===== src/rtl/emu_bus_master_if.sv =====
// Host request/response handshake and emulated peripheral bus for emu_bus_master.
// master = the bus initiator; slave = the harness/peripheral side.
interface emu_bus_master_if;
    logic        req_valid;
    logic        req_ready;
    logic [23:0] req_a1;
    logic [23:0] req_a2;
    logic        rsp_valid;
    logic        rsp_ready;
    logic [31:0] rsp_w;
    logic [23:0] rsp_l;
    logic [1:0]  rsp_status;
    logic        rsp_timeout;
    logic        busy;
    logic [15:0] saddress;
    logic        srd;
    logic        swr;
    logic [31:0] sdata_wr;
    logic [31:0] sdata_rd;

    modport master (
        input  req_valid, req_a1, req_a2, rsp_ready, sdata_rd,
        output req_ready, rsp_valid, rsp_w, rsp_l, rsp_status, rsp_timeout,
               busy, saddress, srd, swr, sdata_wr
    );

    modport slave (
        output req_valid, req_a1, req_a2, rsp_ready, sdata_rd,
        input  req_ready, rsp_valid, rsp_w, rsp_l, rsp_status, rsp_timeout,
               busy, saddress, srd, swr, sdata_wr
    );
endinterface


===== src/rtl/emu_bus_master.sv =====
// Bus initiator: takes a two-argument job, runs write/start/poll/read accesses on the
// emulated peripheral bus and returns the result words on a valid/ready response port.
module emu_bus_master #(
    parameter logic [15:0] ADDR_A1       = 16'h037F,
    parameter logic [15:0] ADDR_A2       = 16'h0388,
    parameter logic [15:0] ADDR_CTRL     = 16'h03A0,
    parameter logic [15:0] ADDR_W        = 16'h0390,
    parameter logic [15:0] ADDR_L        = 16'h0398,
    parameter int unsigned STROBE_CYCLES = 2,
    parameter int unsigned POLL_GAP      = 4,
    parameter int unsigned POLL_LIMIT    = 1024,
    parameter logic [1:0]  BUSY_CODE     = 2'b11
) (
    input logic               clk,
    input logic               n_reset,
    emu_bus_master_if.master  bus
);

    localparam int unsigned CNT_W    = 11;
    localparam int unsigned HOLD_IDX = STROBE_CYCLES + 1;
    localparam int unsigned GAP_LAST = (POLL_GAP > 0) ? POLL_GAP - 1 : 0;
    localparam int unsigned PH_MAX   = (HOLD_IDX > GAP_LAST) ? HOLD_IDX : GAP_LAST;
    localparam int unsigned PH_W     = $clog2(PH_MAX + 1);

    localparam logic [3:0] S_IDLE    = 4'd0;
    localparam logic [3:0] S_WR_A1   = 4'd1;
    localparam logic [3:0] S_WR_A2   = 4'd2;
    localparam logic [3:0] S_WR_CTRL = 4'd3;
    localparam logic [3:0] S_POLL    = 4'd4;
    localparam logic [3:0] S_GAP     = 4'd5;
    localparam logic [3:0] S_RD_W    = 4'd6;
    localparam logic [3:0] S_RD_L    = 4'd7;
    localparam logic [3:0] S_RESP    = 4'd8;

    logic [3:0]       state_q, state_d;
    logic [PH_W-1:0]  cnt_q, cnt_d;
    logic [23:0]      a1_q, a1_d, a2_q, a2_d;
    logic [CNT_W-1:0] poll_q, poll_d;
    logic [31:0]      rsp_w_q, rsp_w_d;
    logic [23:0]      rsp_l_q, rsp_l_d;
    logic [1:0]       rsp_status_q, rsp_status_d;
    logic             rsp_timeout_q, rsp_timeout_d;
    logic             rsp_valid_q, rsp_valid_d;
    logic             req_ready_q, req_ready_d;
    logic             busy_q, busy_d;
    logic [15:0]      saddress_q, saddress_d;
    logic [31:0]      sdata_wr_q, sdata_wr_d;
    logic             srd_q, srd_d, swr_q, swr_d;
    logic             in_strobe;

    // Next state, datapath captures and next (registered) bus/handshake outputs.
    always_comb begin
        state_d       = state_q;
        cnt_d         = cnt_q;
        a1_d          = a1_q;
        a2_d          = a2_q;
        poll_d        = poll_q;
        rsp_w_d       = rsp_w_q;
        rsp_l_d       = rsp_l_q;
        rsp_status_d  = rsp_status_q;
        rsp_timeout_d = rsp_timeout_q;
        saddress_d    = saddress_q;
        sdata_wr_d    = sdata_wr_q;
        srd_d         = 1'b0;
        swr_d         = 1'b0;
        in_strobe     = 1'b0;

        unique case (state_q)
            S_IDLE: begin
                if (bus.req_valid) begin
                    state_d       = S_WR_A1;
                    cnt_d         = '0;
                    a1_d          = bus.req_a1;
                    a2_d          = bus.req_a2;
                    poll_d        = '0;
                    rsp_w_d       = '0;
                    rsp_l_d       = '0;
                    rsp_status_d  = '0;
                    rsp_timeout_d = 1'b0;
                end
            end
            S_GAP: begin
                if (cnt_q == PH_W'(GAP_LAST)) begin
                    state_d = S_POLL;
                    cnt_d   = '0;
                end else begin
                    cnt_d = cnt_q + PH_W'(1);
                end
            end
            S_RESP: begin
                if (bus.rsp_ready) state_d = S_IDLE;
            end
            default: begin
                // Read data is taken on the edge that closes the last strobe cycle.
                if (cnt_q == PH_W'(STROBE_CYCLES)) begin
                    case (state_q)
                        S_POLL: begin
                            rsp_status_d = bus.sdata_rd[1:0];
                            if (poll_q < CNT_W'(POLL_LIMIT)) poll_d = poll_q + CNT_W'(1);
                        end
                        S_RD_W:  rsp_w_d = bus.sdata_rd;
                        S_RD_L:  rsp_l_d = bus.sdata_rd[23:0];
                        default: ;
                    endcase
                end
                if (cnt_q == PH_W'(HOLD_IDX)) begin
                    cnt_d = '0;
                    case (state_q)
                        S_WR_A1:   state_d = S_WR_A2;
                        S_WR_A2:   state_d = S_WR_CTRL;
                        S_WR_CTRL: state_d = S_POLL;
                        S_POLL: begin
                            if (rsp_status_q != BUSY_CODE) begin
                                state_d = S_RD_W;
                            end else if (poll_q < CNT_W'(POLL_LIMIT)) begin
                                state_d = (POLL_GAP == 0) ? S_POLL : S_GAP;
                            end else begin
                                state_d       = S_RESP;
                                rsp_timeout_d = 1'b1;
                                rsp_w_d       = '0;
                                rsp_l_d       = '0;
                            end
                        end
                        S_RD_W:  state_d = S_RD_L;
                        S_RD_L:  state_d = S_RESP;
                        default: state_d = S_IDLE;
                    endcase
                end else begin
                    cnt_d = cnt_q + PH_W'(1);
                end
            end
        endcase

        // Bus outputs follow the state/phase being entered; address held while idle.
        in_strobe = (cnt_d != '0) && (cnt_d <= PH_W'(STROBE_CYCLES));
        case (state_d)
            S_WR_A1: begin
                saddress_d = ADDR_A1;
                sdata_wr_d = {8'h00, a1_d};
                swr_d      = in_strobe;
            end
            S_WR_A2: begin
                saddress_d = ADDR_A2;
                sdata_wr_d = {8'h00, a2_d};
                swr_d      = in_strobe;
            end
            S_WR_CTRL: begin
                saddress_d = ADDR_CTRL;
                sdata_wr_d = 32'h0000_0001;
                swr_d      = in_strobe;
            end
            S_POLL: begin
                saddress_d = ADDR_CTRL;
                srd_d      = in_strobe;
            end
            S_RD_W: begin
                saddress_d = ADDR_W;
                srd_d      = in_strobe;
            end
            S_RD_L: begin
                saddress_d = ADDR_L;
                srd_d      = in_strobe;
            end
            default: ;
        endcase

        req_ready_d = (state_d == S_IDLE);
        busy_d      = (state_d != S_IDLE);
        rsp_valid_d = (state_d == S_RESP);
    end

    // State and output registers.
    always_ff @(posedge clk or negedge n_reset) begin
        if (!n_reset) begin
            state_q       <= S_IDLE;
            cnt_q         <= '0;
            a1_q          <= '0;
            a2_q          <= '0;
            poll_q        <= '0;
            rsp_w_q       <= '0;
            rsp_l_q       <= '0;
            rsp_status_q  <= '0;
            rsp_timeout_q <= 1'b0;
            rsp_valid_q   <= 1'b0;
            req_ready_q   <= 1'b1;
            busy_q        <= 1'b0;
            saddress_q    <= '0;
            sdata_wr_q    <= '0;
            srd_q         <= 1'b0;
            swr_q         <= 1'b0;
        end else begin
            state_q       <= state_d;
            cnt_q         <= cnt_d;
            a1_q          <= a1_d;
            a2_q          <= a2_d;
            poll_q        <= poll_d;
            rsp_w_q       <= rsp_w_d;
            rsp_l_q       <= rsp_l_d;
            rsp_status_q  <= rsp_status_d;
            rsp_timeout_q <= rsp_timeout_d;
            rsp_valid_q   <= rsp_valid_d;
            req_ready_q   <= req_ready_d;
            busy_q        <= busy_d;
            saddress_q    <= saddress_d;
            sdata_wr_q    <= sdata_wr_d;
            srd_q         <= srd_d;
            swr_q         <= swr_d;
        end
    end

    assign bus.req_ready   = req_ready_q;
    assign bus.busy        = busy_q;
    assign bus.rsp_valid   = rsp_valid_q;
    assign bus.rsp_w       = rsp_w_q;
    assign bus.rsp_l       = rsp_l_q;
    assign bus.rsp_status  = rsp_status_q;
    assign bus.rsp_timeout = rsp_timeout_q;
    assign bus.saddress    = saddress_q;
    assign bus.sdata_wr    = sdata_wr_q;
    assign bus.srd         = srd_q;
    assign bus.swr         = swr_q;

endmodule


===== src/flat_wrapper.sv =====
// flat-port wrapper written by rule: the top's interface ports become plain ports
module emu_bus_master_flat 
#(
    parameter logic [15:0] ADDR_A1       = 16'h037F,
    parameter logic [15:0] ADDR_A2       = 16'h0388,
    parameter logic [15:0] ADDR_CTRL     = 16'h03A0,
    parameter logic [15:0] ADDR_W        = 16'h0390,
    parameter logic [15:0] ADDR_L        = 16'h0398,
    parameter int unsigned STROBE_CYCLES = 2,
    parameter int unsigned POLL_GAP      = 4,
    parameter int unsigned POLL_LIMIT    = 1024,
    parameter logic [1:0]  BUSY_CODE     = 2'b11
)
  (clk, n_reset, bus_req_valid, bus_req_a1, bus_req_a2, bus_rsp_ready, bus_sdata_rd, bus_req_ready, bus_rsp_valid, bus_rsp_w, bus_rsp_l, bus_rsp_status, bus_rsp_timeout, bus_busy, bus_saddress, bus_srd, bus_swr, bus_sdata_wr);
  emu_bus_master_if bus_i ();
  input logic clk;
  input logic n_reset;
  input wire logic [$bits(bus_i.req_valid)-1:0] bus_req_valid;
  input wire logic [$bits(bus_i.req_a1)-1:0] bus_req_a1;
  input wire logic [$bits(bus_i.req_a2)-1:0] bus_req_a2;
  input wire logic [$bits(bus_i.rsp_ready)-1:0] bus_rsp_ready;
  input wire logic [$bits(bus_i.sdata_rd)-1:0] bus_sdata_rd;
  output wire logic [$bits(bus_i.req_ready)-1:0] bus_req_ready;
  output wire logic [$bits(bus_i.rsp_valid)-1:0] bus_rsp_valid;
  output wire logic [$bits(bus_i.rsp_w)-1:0] bus_rsp_w;
  output wire logic [$bits(bus_i.rsp_l)-1:0] bus_rsp_l;
  output wire logic [$bits(bus_i.rsp_status)-1:0] bus_rsp_status;
  output wire logic [$bits(bus_i.rsp_timeout)-1:0] bus_rsp_timeout;
  output wire logic [$bits(bus_i.busy)-1:0] bus_busy;
  output wire logic [$bits(bus_i.saddress)-1:0] bus_saddress;
  output wire logic [$bits(bus_i.srd)-1:0] bus_srd;
  output wire logic [$bits(bus_i.swr)-1:0] bus_swr;
  output wire logic [$bits(bus_i.sdata_wr)-1:0] bus_sdata_wr;
  assign bus_i.req_valid = bus_req_valid;
  assign bus_i.req_a1 = bus_req_a1;
  assign bus_i.req_a2 = bus_req_a2;
  assign bus_i.rsp_ready = bus_rsp_ready;
  assign bus_i.sdata_rd = bus_sdata_rd;
  assign bus_req_ready = bus_i.req_ready;
  assign bus_rsp_valid = bus_i.rsp_valid;
  assign bus_rsp_w = bus_i.rsp_w;
  assign bus_rsp_l = bus_i.rsp_l;
  assign bus_rsp_status = bus_i.rsp_status;
  assign bus_rsp_timeout = bus_i.rsp_timeout;
  assign bus_busy = bus_i.busy;
  assign bus_saddress = bus_i.saddress;
  assign bus_srd = bus_i.srd;
  assign bus_swr = bus_i.swr;
  assign bus_sdata_wr = bus_i.sdata_wr;
  emu_bus_master #(.ADDR_A1(ADDR_A1), .ADDR_A2(ADDR_A2), .ADDR_CTRL(ADDR_CTRL), .ADDR_W(ADDR_W), .ADDR_L(ADDR_L), .STROBE_CYCLES(STROBE_CYCLES), .POLL_GAP(POLL_GAP), .POLL_LIMIT(POLL_LIMIT), .BUSY_CODE(BUSY_CODE)) u_core (.clk(clk), .n_reset(n_reset), .bus(bus_i));
endmodule

===== config.mk =====
export PLATFORM = asap7
export DESIGN_NAME = emu_bus_master_flat
export DESIGN_NICKNAME = d
export VERILOG_FILES = /design/src/rtl/emu_bus_master_if.sv /design/src/rtl/emu_bus_master.sv /design/src/flat_wrapper.sv
export SDC_FILE = /design/constraint.sdc
export NUM_CORES = 1
export LEC_CHECK = 0
export BUFFER_PORTS_ARGS = -buffer_cell BUFx2_ASAP7_75t_R
export CAP_MARGIN = 30
export CORE_MARGIN = 1
export CORE_UTILIZATION = 56
export CORNER = TC
export DETAILED_ROUTE_END_ITERATION = 7
export PLACE_DENSITY = 0.78
export SYNTH_ARGS = -nofsm -noshare
export SYNTH_HDL_FRONTEND = slang
export SYNTH_SLANG_ARGS = --single-unit
export TNS_END_PERCENT = 30

===== constraint.sdc =====
# times in ps, capacitances in fF
create_clock -name clk -period 410 [get_ports clk]
set_clock_uncertainty 10 [all_clocks]
set_input_delay 20.5 -clock clk [delete_from_list [all_inputs] [get_ports clk]]
set_output_delay 20.5 -clock clk [all_outputs]
set_load 2 [all_outputs]

===== asap7_excerpts/config.mk =====
# Excerpt of asap7/config.mk
# The design's config.mk overrides what is set with ?=.
export DONT_USE_CELLS          = *x1p*_ASAP7* *xp*_ASAP7*
export DONT_USE_CELLS          += SDF* ICG*
export IO_PLACER_H             ?= M4
export IO_PLACER_V             ?= M5
export PLACE_DENSITY ?= 0.60
export MIN_ROUTING_LAYER       ?= M2
export MIN_CLK_ROUTING_LAYER   ?= M4
export MAX_ROUTING_LAYER       ?= M7

===== asap7_excerpts/tech.lef =====
# Excerpt of asap7/lef/asap7_tech_1x_201209.lef
LAYER M2
  TYPE ROUTING ;
  DIRECTION HORIZONTAL ;
  WIDTH 0.018 ;
  PITCH 0.045 0.036 ;
END M2
LAYER M3
  TYPE ROUTING ;
  DIRECTION VERTICAL ;
  PITCH 0.036 ;
  WIDTH 0.018 ;
END M3
LAYER M4
  TYPE ROUTING ;
  DIRECTION HORIZONTAL ;
  PITCH 0.048 ;
  WIDTH 0.024 ;
END M4
LAYER M5
  TYPE ROUTING ;
  DIRECTION VERTICAL ;
  PITCH 0.048 ;
  WIDTH 0.024 ;
END M5
LAYER M6
  TYPE ROUTING ;
  DIRECTION HORIZONTAL ;
  PITCH 0.064 ;
  WIDTH 0.032 ;
END M6
LAYER M7
  TYPE ROUTING ;
  DIRECTION VERTICAL ;
  PITCH 0.064 ;
  WIDTH 0.032 ;
  TYPE ROUTING ;
  DIRECTION VERTICAL ;
END M7
# Excerpt of asap7/lef/asap7sc7p5t_28_R_1x_220121a.lef
SITE asap7sc7p5t
  CLASS CORE ;
  SIZE 0.054 BY 0.270 ;
END asap7sc7p5t

===== asap7_excerpts/setRC.tcl =====
# Excerpt of asap7/setRC.tcl
# kohm/um and fF/um, for estimates until the routed wires are extracted.
set_layer_rc -layer M2 -resistance 4.62311E-02 -capacitance 1.84542E-01
set_layer_rc -layer M3 -resistance 3.63251E-02 -capacitance 1.53955E-01
set_layer_rc -layer M4 -resistance 2.03083E-02 -capacitance 1.89434E-01
set_layer_rc -layer M5 -resistance 1.93005E-02 -capacitance 1.71593E-01
set_layer_rc -layer M6 -resistance 1.18619E-02 -capacitance 1.76146E-01
set_layer_rc -layer M7 -resistance 1.25311E-02 -capacitance 1.47030E-01
set_wire_rc -signal -resistance 3.23151E-02 -capacitance 1.73323E-01
set_wire_rc -clock -resistance 5.13971E-02 -capacitance 1.44549E-01

===== asap7_excerpts/cells.lib =====
/* Excerpt of the cell library that the flow read, with its values unchanged. Cells: for some kinds
   of gate, the type with the most instances after synthesis of the first run. Some cells of the
   worst setup path after synthesis of the first run are included. Delay tables are given for some
   arcs of that path, cut to the rows and columns near its slews and loads. Where several tables fit
   an arc's edges, the slowest sets its delay; tables that set no delay on this path are left out.
   Units and nominal conditions, the same in each file, are given once. Other cells, attributes and
   tables are omitted. */
/* asap7/lib/NLDM/asap7sc7p5t_AO_RVT_TT_nldm_211120.lib.gz */
library (asap7sc7p5t_AO_RVT_TT_nldm_211120) {
  delay_model : table_lookup;
  capacitive_load_unit (1,ff);
  leakage_power_unit : "1pW";
  time_unit : "1ps";
  voltage_unit : "1V";
  nom_temperature : 25;
  nom_voltage : 0.7;
  operating_conditions (PVT_0P7V_25C) {
    process : 1;
    temperature : 25;
    voltage : 0.7;
  }
  lu_table_template (delay_template_7x7_x1) {
    variable_1 : input_net_transition;
    variable_2 : total_output_net_capacitance;
  }
  cell (AOI211x1_ASAP7_75t_R) {
    area : 0.17496;
    pin (Y) {
      direction : output;
      function : "(!A1 * !B * !C) + (!A2 * !B * !C)";
      timing () {
        related_pin : "A1";
        timing_sense : negative_unate;
        timing_type : combinational;
        cell_fall (delay_template_7x7_x1) {
          index_1 ("10, 20");
          index_2 ("2.88, 5.76");
          values ( \
            "28.1472, 44.5966", \
            "30.5335, 47.0603" \
          );
        }
      }
    }
    pin (A1) {
      direction : input;
      capacitance : 0.821352;
      rise_capacitance : 0.813361;
      fall_capacitance : 0.821352;
    }
    pin (A2) {
      direction : input;
      capacitance : 0.905058;
      rise_capacitance : 0.889274;
      fall_capacitance : 0.905058;
    }
    pin (B) {
      direction : input;
      capacitance : 0.880672;
      rise_capacitance : 0.866963;
      fall_capacitance : 0.880672;
    }
    pin (C) {
      direction : input;
      capacitance : 0.96419;
      rise_capacitance : 0.96419;
      fall_capacitance : 0.96351;
    }
  }
}
/* asap7/lib/NLDM/asap7sc7p5t_INVBUF_RVT_TT_nldm_220122.lib.gz */
library (asap7sc7p5t_INVBUF_RVT_TT_nldm_211120) {
  lu_table_template (delay_template_7x7_x1) {
    variable_1 : input_net_transition;
    variable_2 : total_output_net_capacitance;
  }
  cell (BUFx2_ASAP7_75t_R) {
    area : 0.0729;
    leakage_power () {
      value : 136.426;
    }
    pin (Y) {
      direction : output;
      function : "A";
    }
    pin (A) {
      direction : input;
      capacitance : 0.534279;
      rise_capacitance : 0.534279;
      fall_capacitance : 0.53423;
    }
  }
  cell (BUFx3_ASAP7_75t_R) {
    area : 0.08748;
    pin (Y) {
      direction : output;
      function : "A";
      timing () {
        related_pin : "A";
        timing_sense : positive_unate;
        timing_type : combinational;
        cell_fall (delay_template_7x7_x1) {
          index_1 ("40, 80");
          index_2 ("5.76, 11.52, 23.04");
          values ( \
            "34.4179, 41.1153, 53.6814", \
            "43.3931, 50.3196, 63.009" \
          );
        }
      }
    }
    pin (A) {
      direction : input;
      capacitance : 0.62959;
      rise_capacitance : 0.62959;
      fall_capacitance : 0.629566;
    }
  }
  cell (INVx1_ASAP7_75t_R) {
    area : 0.04374;
    leakage_power () {
      value : 51.1588;
    }
    pin (Y) {
      direction : output;
      function : "!A";
    }
    pin (A) {
      direction : input;
      capacitance : 0.619928;
      rise_capacitance : 0.619928;
      fall_capacitance : 0.619647;
    }
  }
  cell (INVx2_ASAP7_75t_R) {
    area : 0.05832;
    pin (Y) {
      direction : output;
      function : "!A";
      timing () {
        related_pin : "A";
        timing_sense : negative_unate;
        timing_type : combinational;
        cell_rise (delay_template_7x7_x1) {
          index_1 ("20, 40, 80, 160");
          index_2 ("2.88, 5.76");
          values ( \
            "14.8192, 20.7805", \
            "20.0835, 27.8112", \
            "27.2426, 38.1003", \
            "36.9854, 52.263" \
          );
        }
      }
    }
    pin (A) {
      direction : input;
      capacitance : 1.19281;
      rise_capacitance : 1.19281;
      fall_capacitance : 1.19161;
    }
  }
}
/* asap7/lib/NLDM/asap7sc7p5t_OA_RVT_TT_nldm_211120.lib.gz */
library (asap7sc7p5t_OA_RVT_TT_nldm_211120) {
  lu_table_template (delay_template_7x7_x1) {
    variable_1 : input_net_transition;
    variable_2 : total_output_net_capacitance;
  }
  cell (OA211x2_ASAP7_75t_R) {
    area : 0.11664;
    leakage_power () {
      value : 158.446;
    }
    pin (Y) {
      direction : output;
      function : "(A1 * B * C) + (A2 * B * C)";
      timing () {
        related_pin : "B";
        timing_sense : positive_unate;
        timing_type : combinational;
        when : "(A1 * !A2 * C)";
        cell_rise (delay_template_7x7_x1) {
          index_1 ("10, 20, 40");
          index_2 ("1.44, 2.88");
          values ( \
            "28.1596, 32.3016", \
            "30.5514, 34.6914", \
            "35.2752, 39.3389" \
          );
        }
      }
    }
    pin (A1) {
      direction : input;
      capacitance : 0.488092;
      rise_capacitance : 0.483123;
      fall_capacitance : 0.488092;
    }
    pin (A2) {
      direction : input;
      capacitance : 0.516908;
      rise_capacitance : 0.516651;
      fall_capacitance : 0.516908;
    }
    pin (B) {
      direction : input;
      capacitance : 0.393812;
      rise_capacitance : 0.393812;
      fall_capacitance : 0.387549;
    }
    pin (C) {
      direction : input;
      capacitance : 0.404454;
      rise_capacitance : 0.404454;
      fall_capacitance : 0.395856;
    }
  }
}
/* asap7/lib/NLDM/asap7sc7p5t_SEQ_RVT_TT_nldm_220123.lib */
library (asap7sc7p5t_SEQ_RVT_TT_nldm_220123) {
  lu_table_template (delay_template_7x7) {
    variable_1 : input_net_transition;
    variable_2 : total_output_net_capacitance;
  }
  cell (DFFASRHQNx1_ASAP7_75t_R) {
    area : 0.37908;
    leakage_power () {
      value : 288.555;
    }
    pin (QN) {
      direction : output;
      function : "IQN";
      timing () {
        related_pin : "CLK";
        timing_sense : non_unate;
        timing_type : rising_edge;
        cell_fall (delay_template_7x7) {
          index_1 ("5, 10");
          index_2 ("1.44, 2.88, 5.76, 11.52");
          values ( \
            "58.133, 67.2161, 80.6453, 102.26", \
            "59.8579, 68.9454, 82.3745, 103.994" \
          );
        }
      }
    }
    pin (CLK) {
      direction : input;
      capacitance : 0.462899;
      rise_capacitance : 0.462899;
      fall_capacitance : 0.461096;
    }
    pin (D) {
      direction : input;
      capacitance : 0.561679;
      rise_capacitance : 0.561679;
      fall_capacitance : 0.558755;
    }
    pin (RESETN) {
      direction : input;
      capacitance : 0.73979;
      rise_capacitance : 0.73979;
      fall_capacitance : 0.737324;
    }
    pin (SETN) {
      direction : input;
      capacitance : 1.07945;
      rise_capacitance : 1.07724;
      fall_capacitance : 1.07945;
    }
    ff (IQN,IQNN) {
      clear : "!SETN";
      clocked_on : "CLK";
      next_state : "!D";
      preset : "!RESETN";
    }
  }
}
/* asap7/lib/NLDM/asap7sc7p5t_SIMPLE_RVT_TT_nldm_211120.lib.gz */
library (asap7sc7p5t_SIMPLE_RVT_TT_nldm_211120) {
  lu_table_template (delay_template_7x7_x1) {
    variable_1 : input_net_transition;
    variable_2 : total_output_net_capacitance;
  }
  cell (AND4x1_ASAP7_75t_R) {
    area : 0.10206;
    pin (Y) {
      direction : output;
      function : "(A * B * C * D)";
      timing () {
        related_pin : "C";
        timing_sense : positive_unate;
        timing_type : combinational;
        cell_rise (delay_template_7x7_x1) {
          index_1 ("10, 20");
          index_2 ("0.72, 1.44, 2.88");
          values ( \
            "30.149, 34.2981, 41.2794", \
            "31.9729, 36.1195, 43.0939" \
          );
        }
      }
    }
    pin (A) {
      direction : input;
      capacitance : 0.59462;
      rise_capacitance : 0.593463;
      fall_capacitance : 0.59462;
    }
    pin (B) {
      direction : input;
      capacitance : 0.552521;
      rise_capacitance : 0.552521;
      fall_capacitance : 0.541169;
    }
    pin (C) {
      direction : input;
      capacitance : 0.549304;
      rise_capacitance : 0.549304;
      fall_capacitance : 0.53609;
    }
    pin (D) {
      direction : input;
      capacitance : 0.567779;
      rise_capacitance : 0.567779;
      fall_capacitance : 0.554802;
    }
  }
  cell (NAND2x1_ASAP7_75t_R) {
    area : 0.08748;
    leakage_power () {
      value : 91.2355;
    }
    pin (Y) {
      direction : output;
      function : "(!A) + (!B)";
    }
    pin (A) {
      direction : input;
      capacitance : 0.990183;
      rise_capacitance : 0.990183;
      fall_capacitance : 0.953971;
    }
    pin (B) {
      direction : input;
      capacitance : 0.990331;
      rise_capacitance : 0.988843;
      fall_capacitance : 0.990331;
    }
  }
}

## Yosys cells after proc, flatten, opt, wreduce, memory -nomap -nowiden

Index checks and enable logic that the tools add are counted.
W data, S select, Z words.

| cells by class | value |
|---|---|
| add/subtract/negate cells | 2 |
| order comparisons | 2 |
| eq/ne operators | 21 |
| muxes and demuxes | 50 |
| bitwise logic cells | 1 |
| reduce and logical (&&, ||, !) cells | 19 |

Operator list:

| operator | number |
|---|---|
| $mux W24 | 11 |
| $mux W32 | 7 |
| $pmux W32 S3 | 1 |
| $pmux W16 S5 | 1 |
| $pmux W32 S2 | 1 |
| $pmux W24 S2 | 1 |
| $mux W11 | 4 |
| $eq A4 B3 Y1 const B | 7 |
| $mux W4 | 6 |
| $pmux W4 S6 | 1 |
| $pmux W11 S2 | 1 |
| $eq A4 B2 Y1 const B | 4 |
| $pmux W4 S3 | 1 |
| $add A11 B1 Y11 const B | 1 |
| $lt A11 B11 Y1 const B | 1 |
| $mux W2 | 5 |
| $reduce_bool A2 Y1 | 5 |
| $eq A4 B1 Y1 const B | 2 |
| $eq A4 B4 Y1 const B | 2 |
| $logic_not A4 Y1 | 2 |
| $ne A2 B2 Y1 const B | 4 |
| $pmux W2 S2 | 2 |
| $mux W1 | 7 |
| $reduce_and A6 Y1 | 1 |
| 14 further kinds | 17 |

| storage, ports and cells | value |
|---|---|
| flip-flop bits (word level) | 177 |
| bits of input ports | 84 |
| output and inout port bits | 112 |
| logic and storage cells | 111 |

## Logic depth before layout (Yosys ltp)

Gate-level depths: netlist of the first run.

| logic depth | value |
|---|---|
| depth in word-level cells | 9 |
| mapped depth | 9 |
| depth with buffers taken out | 7 |

## Worst setup path after synthesis of the first run

Ideal clock, no wire load.

| timing path | value |
|---|---|
| path kind | register to register |
| from | reg u_core.cnt_q[1] |
| to | reg u_core.sdata_wr_q[6], in the netlist u_core.bus.sdata_wr[6] |
| library setup time | 26.8 ps |
| arrival | 305.8 ps |
| required time | 373.2 ps |
| setup slack | 67.4 ps |
| cell stages (with the launch flop) | 10 |
| path buffers | 2 |
| period minus slack after synthesis | 342.6 ps |
| cells stage by stage | DFFASRHQNx1 -> BUFx3 -> NOR2x1 -> AND4x1 -> AOI211x1 -> INVx2 -> BUFx3 -> OA211x2 -> AOI22x1 -> OAI22x1 |

| between the ends | value |
|---|---|
| word-level cells in the longest chain between the ends | 5 |
| elaborated cells on any way between the ends | 9 |
| those cells by class | eq/ne (4); mux (4); reduce/logical (1) |

Ends and longest elaborated chain:

| element | line | RTL |
|---|---|---|
| start: declaration | emu_bus_master.sv:36 | `logic [PH_W-1:0] cnt_q, cnt_d;` |
| start signal: assignment | emu_bus_master.sv:193 | `cnt_q <= cnt_d;` |
| $eq A2 B2 Y1 * | emu_bus_master.sv:83, emu_bus_master.sv:106 |  |
| $mux W4 (on tied branches) | emu_bus_master.sv:106, emu_bus_master.sv:83 |  |
| $pmux W4 S3 * | emu_bus_master.sv:68 | `unique case (state_q)` |
| $eq A4 B2 Y1 / $eq A4 B1 Y1 (equally long branches) | emu_bus_master.sv:136 | `case (state_d)` |
| $pmux W32 S3 / $reduce_bool A3 Y1 (equally long branches) | -- |  |
| end signal: assignment | emu_bus_master.sv:205 | `sdata_wr_q <= sdata_wr_d;` |
| end: declaration | emu_bus_master.sv:47 | `logic [31:0] sdata_wr_q, sdata_wr_d;` |

Every way passes the cells marked *; elsewhere a longest branch is shown, timed or not. The select of a mux whose other input is x is not followed.
A chain may end at the register's enable or synchronous reset.

## Final worst setup path of the first run

| timing path | value |
|---|---|
| from | reg u_core.cnt_q[0] |
| to | reg u_core.rsp_w_q[13], in the netlist u_core.bus.rsp_w[13] |

| between the ends | value |
|---|---|
| word-level cells in the longest chain between the ends | 7 |
| elaborated cells on any way between the ends | 8 |
| those cells by class | eq/ne (2); mux (6) |

Ends and longest elaborated chain:

| element | line | RTL |
|---|---|---|
| $eq A2 B2 Y1 | emu_bus_master.sv:95 | `if (cnt_q == PH_W'(STROBE_CYCLES)) begin` |
| $mux W32 | emu_bus_master.sv:95 |  |
| $mux W32 | emu_bus_master.sv:115 | `end else if (poll_q < CNT_W'(POLL_LIMIT)) begin` |
| $mux W32 | emu_bus_master.sv:113 | `if (rsp_status_q != BUSY_CODE) begin` |
| $mux W32 | emu_bus_master.sv:108 | `case (state_q)` |
| $mux W32 * | emu_bus_master.sv:106 | `if (cnt_q == PH_W'(HOLD_IDX)) begin` |
| $pmux W32 S2 * | emu_bus_master.sv:68 |  |
| end signal: assignment | emu_bus_master.sv:197 | `rsp_w_q <= rsp_w_d;` |
| end: declaration | emu_bus_master.sv:39 | `logic [31:0] rsp_w_q, rsp_w_d;` |

Every way passes the cells marked *; elsewhere a longest branch is shown, timed or not.

## Cells and area after synthesis of the first run, for the excerpt's cell types

Cells by type:

| cell | number | area (um^2) |
|---|---|---|
| DFFASRHQNx1 | 159 | 60.274 |
| NAND2x1 | 110 | 9.623 |
| INVx1 | 102 | 4.461 |
| OA211x2 | 101 | 11.781 |
| BUFx2 | 60 | 4.374 |
| BUFx3 | 9 | 0.787 |
| AND4x1 | 5 | 0.510 |
| INVx2 | 4 | 0.233 |
| AOI211x1 | 3 | 0.525 |
| types not in the excerpt (26) | 225 | 24.669 |
| all cells | 778 | 117.238 |

## Slew, load and delay along the worst setup path after synthesis of the first run

Ideal clock, no wire load.

| start of the path | value |
|---|---|
| path kind | register to register |
| clock arrival at the launching flip-flop | 0.0 ps |

Arcs:

| cell | pins | transitions | input transition (ps) | load capacitance (fF) | cell delay (ps) |
|---|---|---|---|---|---|
| DFFASRHQNx1 | CLK to QN | rise to fall | 0.0 | 3.23 | 67.1 |
| BUFx3 | A to Y | fall to fall | 40.4 | 5.86 | 34.6 |
| NOR2x1 | B to Y | fall to rise | 18.5 | 1.10 | 13.7 |
| AND4x1 | C to Y | rise to rise | 17.5 | 1.30 | 34.8 |
| AOI211x1 | A1 to Y | rise to fall | 20.0 | 4.26 | 38.4 |
| INVx2 | A to Y | fall to rise | 63.7 | 5.13 | 31.8 |
| BUFx3 | A to Y | rise to rise | 37.3 | 3.94 | 28.9 |
| OA211x2 | B to Y | rise to rise | 16.6 | 0.98 | 28.4 |
| AOI22x1 | B1 to Y | rise to fall | 12.4 | 0.98 | 11.7 |
| OAI22x1 | B1 to Y | fall to rise | 24.2 | 0.56 | 16.3 |

| end of the path | value |
|---|---|
| arrival | 305.8 ps |
| required time | 373.2 ps |
| setup slack | 67.4 ps |

==> results of run 1 <==
## layer usage
| metal | vias to the layer above | routed length (um) | track usage |
|---|---|---|---|
| M1 | 3704 | - | - |
| M6 | 0 | 0 | 0 |
| M7 | - | 0 | 0 |
| M3 | 862 | 1560 | 0.264 |
| M2 | 5476 | 918 | 0.285 |
| M4 | 151 | 365 | 0.0363 |
| M5 | 0 | 126 | 0.0374 |
## synth_stat cells (all sizes together) (2+ instances only)
| cell type | n | area share |
|---|---|---|
| OA211 | 101 | 0.10 |
| AND3 | 12 | 0.0090 |
| AO21 | 24 | 0.018 |
| OR3 | 17 | 0.013 |
| OR4 | 7 | 0.0061 |
| AND2 | 7 | 0.0052 |
| AND4 | 5 | 0.0044 |
| NAND2 | 110 | 0.082 |
| XNOR2 | 2 | 0.0027 |
| OA22 | 2 | 0.0025 |
| OAI22 | 25 | 0.031 |
| OR5 | 2 | 0.0020 |
| INV | 106 | 0.040 |
| BUF | 74 | 0.049 |
| DFFASRHQN | 159 | 0.51 |
| NOR2 | 14 | 0.011 |
| OAI21 | 9 | 0.0090 |
| OR2 | 11 | 0.0082 |
| OA21 | 51 | 0.044 |
| AOI22 | 17 | 0.021 |
| AOI211 | 3 | 0.0045 |
| AOI21 | 13 | 0.013 |
## sequential cells by signal, indices dropped and copies added, names as in the netlist
register	cells
u_core.a1_q	24
u_core.a2_q	24
u_core.bus.busy	1
u_core.bus.req_ready	1
u_core.bus.rsp_l	24
u_core.bus.rsp_status	2
u_core.bus.rsp_timeout	1
u_core.bus.rsp_valid	1
u_core.bus.rsp_w	32
u_core.bus.saddress	6
u_core.bus.sdata_wr	24
u_core.bus.srd	1
u_core.bus.swr	1
u_core.cnt_q	2
u_core.poll_q	11
u_core.state_q	4
## worst paths after layout
check / end / slack [ps] / depth (start not counted)
max: u_core.bus.rsp_w[13] / 12 / 7
min: u_core.a1_q[19] / 3 / 5
max reg2reg: u_core.bus.rsp_w[13] / 12 / 7
min reg2reg: u_core.bus.saddress[8] / 47 / 1
max in group asynchronous: u_core.bus.req_ready / 320 / 6
min in group asynchronous: u_core.a1_q[2] / 10 / 5
## final cells by class
| cell class | instances | area, um^2 | area share |
|---|---|---|---|
| clock buffers | 19 | 3.75 | 0.0227 |
| tie cells | 173 | 7.57 | 0.0458 |
| clock inverters | 12 | 1.05 | 0.00636 |
| multi-input cells | 437 | 46.4 | 0.281 |
| flip-flops and latches | 159 | 60.3 | 0.365 |
| inverters | 106 | 4.69 | 0.0284 |
| repair buffers | 511 | 38.3 | 0.232 |
| well taps | 106 | 3.09 | 0.0187 |
## timing repair
action                     4_1_cts  5_1_grt
hold buffers                   246       61
setup endpoints to repair        0        0
hold endpoints to repair       181       59
setup buffers                    0        0
## through the flow
step / cells / setup slack [ps] / hold slack, ps / power, mW
CTS: 1462 / 25.7 / -42.6 / 2.83
finish: 1523 / 12.3 / 3.37 / 2.87
global route: 1523 / 8.01 / -1.58 / 2.96
detailed placement: 1185 / 32.8 / 27.7 / 2.29
global placement: 1185 / 40.9 / 27.8 / 2.27
floorplan: 949 / 67.4 / -16.2 / 2.02
## where the power goes
part | switching [mW] | internal, mW
registers | 0.167 | 0.774
logic | 0.747 | 0.799
clock network | 0.185 | 0.203
## worst max-delay path: stages, from the launching register on
cell and delay (ps):
DFFASRHQNx1 90, INVx1 32, OR4x1 47, OR3x1 35, BUFx10 31, NAND2x1 33
OA211x2 32, BUFx2 19
## cells by family (layout without fill, tap and decap cells)
logic type,after synthesis,after routing,synth area share
AOI/OAI and AO/OA,248,248,0.249
xor gates and xnor gates,2,2,0.00274
buffers and inverters,180,648,0.0895
DFF,159,159,0.514
other,2,173,0.000746
and+or+nand+nor,187,187,0.144
==> impl_metrics.ini, run 1 <==
[yosys]
ys_types = 35
synth_ff_type = DFFASRHQNx1
synth-seq-cells = 159
async_reset_ff_frac = 1.00
syn_inst = 778
synth_seq_area_share = 0.514
yosys_warnings = 1
synth_area_um2 = 117
avgSynthCellArea_um2 = 0.151

[worst_setup_path]
r2r_start = u_core.cnt_q[0]
cp_max_fo = 64
critPathRequiredTime_ps = 465
crit_start = u_core.cnt_q[0]
critical_path_class = flip-flop to flip-flop
startpoint_type = flip-flop
end_kind = flip-flop
cp.arrival_ps = 452

[grt]
grt_pass1_vias = 9188
grt_use_total = 0.127
grt_pass1_wl_mm = 4.45
globalRouteOverflowTotal = 0
grt_max_degree = 75

[final_layout]
layout.nets = 1489
layout_common_cells = 487 x BUFx2, 159 x DFFASRHQNx1, 159 x TIEHIx1
drive_gt1_frac = 0.511
design_area_um2 = 165
layout_commonest_cell = BUFx2
diodes = 0
syn2layout_area_growth_pct = 40.8
final_util = 0.800
fillers = 888

[power]
power_density_nw_per_um2 = 17400
ir_worst_vdd_uv = 5970
p_leak_nw = 115

[sta]
hold_viol = 0
period_minus_slack_ps = 398
max_slew_margin = 0.490
setup_violations = 0
max_freq_ghz = 2.51
slew_violations = 0
grt_setup_unrepaired = false
tightest_slew_ps = 163
fin_crit_sh = 0.970
tns_ps = 0

[detailed_routing]
drt-total-wl_mm = 2.97
detail_route.wl_per_cell_um = 1.95
postRouteAntennaNets = 0
num_vias = 10200
viasPerCell = 6.69
drcViolationCount = 0
drt-initial-drc-count = 332
first_pass_iters = 4

[clocking]
htreeDepth = 4
clock_sinks = 159
cts.clk_slew.worst_paths_ps = 17
cts_buffers = 17
clockBufferDepth = 2
tritoncts = built
clock_latency_ps = 85
clock-root-buffer = BUFx4
cts-resized-gates = 0

[job]
cap_violations = 0

[place]
dpl_cell_area_um2 = 138
gp_congestion = 0.551
portBuffers = 181
dp.final_hpwl_mm = 1.76

[die]
die_y_um = 16.5
core_region_area_um2 = 206
rows = 53
die_w_um = 16.5
dieArea_um2 = 271
num_io_pins = 196
start_util = 0.568

[status]
status = finished clean

[worst_hold_path]
min_path_type = input port to flip-flop
hold_start = bus_req_a1[19]
Power figures use the tool's default switching activity.
==> run 2: changes to the inputs <==
--- a/config.mk
+++ b/config.mk
@@ -7,7 +7,7 @@
 export LEC_CHECK = 0
 export BUFFER_PORTS_ARGS = -buffer_cell BUFx2_ASAP7_75t_R
 export CAP_MARGIN = 30
-export CORE_MARGIN = 1
+export CORE_MARGIN = 0.75
 export CORE_UTILIZATION = 56
 export CORNER = TC
 export DETAILED_ROUTE_END_ITERATION = 7
==> run 2 against run 1 <==
Effect of this change:
- clock-buffer cell count up 2
- final area down 0.34%
- cell count decreased by 0.66%
- power about the same
- non-clock buffer count shrank 10
- clock power up 2%
- register-to-register slack lost 2 ps
- core utilization is 0.27 points lower
- via count is 0.97% lower
- largest power group unchanged
==> impl_metrics.ini, run 2 (same netlist as run 1, synthesis figures left out) <==
[detailed_routing]
viasPerCell = 6.67
drt-initial-drc-count = 185
first_pass_iters = 5
drcViolationCount = 0
drt-total-wl_mm = 2.83
detail_route.wl_per_cell_um = 1.87
postRouteAntennaNets = 0
num_vias = 10100

[final_layout]
diodes = 0
layout.nets = 1479
drive_gt1_frac = 0.507
layout_commonest_cell = BUFx2
largest_reg_flops = 32
syn2layout_area_growth_pct = 40.4
layout_common_cells = 479 x BUFx2, 159 x DFFASRHQNx1, 159 x TIEHIx1

[die]
dieArea_um2 = 255
rows = 53
core_region_area_um2 = 206
num_io_pins = 196
start_util = 0.568
die_w_um = 16.0
die_y_um = 16.0

[worst_setup_path]
startpoint_type = flip-flop
cp.arrival_ps = 455
critical_path_class = flip-flop to flip-flop
cp_max_fo = 64
critPathRequiredTime_ps = 465
end_kind = flip-flop

[sta]
setup_violations = 0
fin_crit_sh = 0.975
tns_ps = 0
hold_viol = 0
grt_setup_unrepaired = false
tightest_slew_ps = 247
period_minus_slack_ps = 400
max_freq_ghz = 2.50
max_slew_margin = 0.228
slew_violations = 0
fin_ws_ps = 10.1

[grt]
grt_max_degree = 65
globalRouteOverflowTotal = 0
grt_pass1_wl_mm = 4.43
grt_use_total = 0.130
grt_pass1_vias = 9284

[status]
status = finished clean

[clocking]
cts-resized-gates = 0
htreeDepth = 4
tritoncts = built
clock_sinks = 159
cts_buffers = 17
clock-root-buffer = BUFx4
clock_latency_ps = 86
cts.clk_slew.worst_paths_ps = 20
clockBufferDepth = 2

[power]
power_density_nw_per_um2 = 17500
ir_worst_vdd_uv = 5640
p_leak_nw = 114

[job]
cap_violations = 0

[place]
portBuffers = 181
gp_congestion = 0.545
place_ws_ps = 45.0
dp.final_hpwl_mm = 1.70

[worst_hold_path]
min_path_type = input port to flip-flop
[run 2: changes by cell type in the layout (fill, tap and decap cells not counted), sizes merged]
cell and change:
CKINVDC +1, INV -3, BUF -8
[run 2: path summary, 6_finish.rpt]
kind                                   startpoint                     end  slack [ps]  cells after the start
min reg2reg                u_core.bus.saddress[8]  u_core.bus.saddress[8]          46                      1
max                               u_core.cnt_q[0]    u_core.bus.rsp_w[15]          10                      7
max reg2reg                       u_core.cnt_q[0]    u_core.bus.rsp_w[15]          10                      7
max in group asynchronous                 n_reset    u_core.bus.req_ready         230                      5
min                                bus_req_a1[15]         u_core.a1_q[15]         0.4                      5
min in group asynchronous                 n_reset    u_core.bus.rsp_w[28]           5                      5
[run 2: repair_timing]
action,CTS,global route
endpoints found under the hold margin,190,50
hold buffers,244,54
setup buffers,0,0
[run 2: layout make-up]
class	instances	area, um^2
Tie cell	173	7.57
Clock buffer	21	3.99
Clock inverter	10	1.17
Inverter	106	4.69
Sequential cell	159	60.3
Timing Repair Buffer	501	37.4
Fill cell	920	41.8
Multi-Input combinational cell	437	46.4
Tap cell	106	3.09
[run 2: per-stage QoR]
step | cells | cell area (um^2) | hold WS (ps) | total power, mW | utilization
2_1_floorplan | 949 | 125 | -16.2 | 2.02 | -
3_3_place_gp | 1184 | 138 | 38.0 | 2.27 | 0.667
3_5_place_dp | 1184 | 138 | 38.9 | 2.28 | 0.667
4_1_cts | 1459 | 161 | -42.0 | 2.83 | 0.779
5_1_grt | 1513 | 165 | -0.582 | 2.96 | 0.798
6_report | 1513 | 165 | 0.367 | 2.87 | 0.798
[run 2: critical path: stages, from the launching register on]
cell         delay (ps)
DFFASRHQNx1          96
INVx1                35
OR4x1                48
OR3x1                35
BUFx6f               31
NAND2x1              31
OA211x2              31
BUFx2                19
[run 2: metal layers]
metal	wire (um)	vias up	global-route usage
M1	-	3684	-
M2	938	5465	0.301
M3	1500	798	0.269
M4	292	147	0.0287
M5	99	0	0.0392
M6	0	0	0
M7	0	-	0
[run 2: where the power goes]
part / internal [mW] / switching, mW
sequential: 0.774 / 0.165
combinational: 0.794 / 0.742
clock: 0.212 / 0.185
==> run 3: changes to the inputs <==
--- a/config.mk
+++ b/config.mk
@@ -7,11 +7,11 @@
 export LEC_CHECK = 0
 export BUFFER_PORTS_ARGS = -buffer_cell BUFx2_ASAP7_75t_R
 export CAP_MARGIN = 30
-export CORE_MARGIN = 0.75
-export CORE_UTILIZATION = 56
+export CORE_UTILIZATION = 57
 export CORNER = TC
+export CTS_BUF_LIST = BUFx2_ASAP7_75t_R BUFx4_ASAP7_75t_R BUFx8_ASAP7_75t_R
 export DETAILED_ROUTE_END_ITERATION = 7
-export PLACE_DENSITY = 0.78
+export PLACE_DENSITY = 0.8
 export SYNTH_ARGS = -nofsm -noshare
 export SYNTH_HDL_FRONTEND = slang
 export SYNTH_SLANG_ARGS = --single-unit
==> run 3 against run 2 <==
Effect of this change:
- combinational power about the same
- final area shrank 0.58%
- wire length up 4.1%
- critical endpoint is now u_core.bus.rsp_l[9]
- highest routed layer unchanged
==> impl_metrics.ini, run 3 (same netlist as run 1, synthesis figures left out) <==
[status]
status = finished clean

[clocking]
clock_latency_ps = 79
clockBufferDepth = 2
tritoncts = built
cts.clk_slew.worst_paths_ps = 20
clock-root-buffer = BUFx4
cts_buffers = 17
clock_sinks = 159
htreeDepth = 4
cts_setup_buffers = 0

[power]
internal-power_mw = 1.74
p_clk_frac = 0.123
ir_worst_vdd_uv = 6160
power_mw = 2.83
seq_power_share = 0.330
p_leak_nw = 114
power_density_nw_per_um2 = 17300
pwr-share-comb = 0.547
swShare = 0.385
power.switching_mw = 1.09

[final_layout]
layout.nets = 1469
largest_reg_flops = 32
stdcell_count = 1502
multiInputGateArea_um2 = 46.4
layout_common_cells = 463 x BUFx2, 159 x DFFASRHQNx1, 159 x TIEHIx1
fillers = 827
diodes = 0
layout_commonest_cell = BUFx2
drive_gt1_frac = 0.504
register_area_um2 = 60.3
syn2layout_area_growth_pct = 39.6

[grt]
grt_pass1_vias = 9140
grt_max_degree = 89
globalRouteOverflowTotal = 0
grt_use_total = 0.128
grt_pass1_wl_mm = 4.42

[worst_setup_path]
crit_family = simple AND/OR/NAND/NOR gates
critPathRequiredTime_ps = 460
cp_max_fo = 25
startpoint_type = flip-flop
cp_num_buf_inv = 3
slowest_delay_ps = 81
end_kind = flip-flop
critical_path_class = flip-flop to flip-flop
cp.arrival_ps = 431
worstPathCellList = INVx1 -> OR4x1 -> OR3x1 -> BUFx6f -> NAND2x1 -> OA211x2 -> BUFx2
cp_slowest_cell = DFFASRHQNx1

[job]
cap_violations = 0

[detailed_routing]
postRouteAntennaNets = 0
num_vias = 10000
drt-total-wl_mm = 2.95
drt-initial-drc-count = 281
detail_route.wl_per_cell_um = 1.96
viasPerCell = 6.68
first_pass_iters = 4
drcViolationCount = 0

[place]
place_inst = 1189
gp_congestion = 0.554
dp.final_hpwl_mm = 1.73
portBuffers = 181

[sta]
period_minus_slack_ps = 380
max_slew_margin = 0.390
tns_ps = 0
tightest_slew_ps = 195
setup_violations = 0
grt_setup_unrepaired = false
hold_viol = 0
slew_violations = 0
max_freq_ghz = 2.63
fin_crit_sh = 0.928

[die]
start_util = 0.584
core_region_area_um2 = 201
dieArea_um2 = 267
rows = 52
die_w_um = 16.3
num_io_pins = 196
die_y_um = 16.3

[worst_hold_path]
min_path_type = input port to flip-flop
run 3: final cells by class:
type,count,share of cell area
clock buffer,21,0.0208
clock inverter,11,0.00740
inverter,106,0.0287
multi-input combinational,437,0.283
sequential,159,0.368
tap,104,0.0185
tie,173,0.0462
timing repair buffer,491,0.227
run 3: path summary, 6_finish.rpt:
check / startpoint / to / slack (ps) / cells past startpoint
max in group asynchronous: n_reset / u_core.bus.req_ready / 261 / 5
setup reg to reg: u_core.state_q[3] / u_core.bus.rsp_l[9] / 30 / 7
hold / removal: bus_req_a1[17] / u_core.bus.sdata_wr[17] / 2 / 5
setup / recovery: u_core.state_q[3] / u_core.bus.rsp_l[9] / 30 / 7
hold reg to reg: u_core.bus.saddress[8] / u_core.bus.saddress[8] / 46 / 1
min in group asynchronous: n_reset / u_core.bus.rsp_l[2] / 6 / 5
run 3: power groups by stage:
stage	clock network [mW]	registers (mW)	logic, mW
after floorplan	0	0.912	1.10
after global placement	0	0.934	1.33
after detailed placement	0	0.936	1.34
after CTS	0.350	0.926	1.51
after global routing	0.362	0.942	1.61
final	0.348	0.932	1.55
run 3: tightest hold or removal path: stages:
cell and delay, ps:
BUFx2 15, BUFx2 19, OA211x2 31, AOI22x1 12, OAI22x1 9
run 3: through the flow:
stage               cell area (um^2)  hold WS [ps]  worst slack, ps  utilization
floorplan                        125         -16.2             67.4            -
global placement                 139          34.8             45.7        0.689
detailed placement               139          34.3             44.3        0.689
CTS                              161         -38.8             37.6        0.801
global route                     164        -0.353             24.4        0.814
finish                           164          2.12             29.5        0.814
run 3: layer usage:
metal,routed length [um],GRT usage
M2,906,0.280
M3,1570,0.272
M4,356,0.0322
M5,113,0.0391
M6,0,0
M7,0,0
run 3: timing repair:
item / CTS / global route
resized for setup: 0 / 0
hold endpoints to repair: 175 / 32
hold buffers: 245 / 36
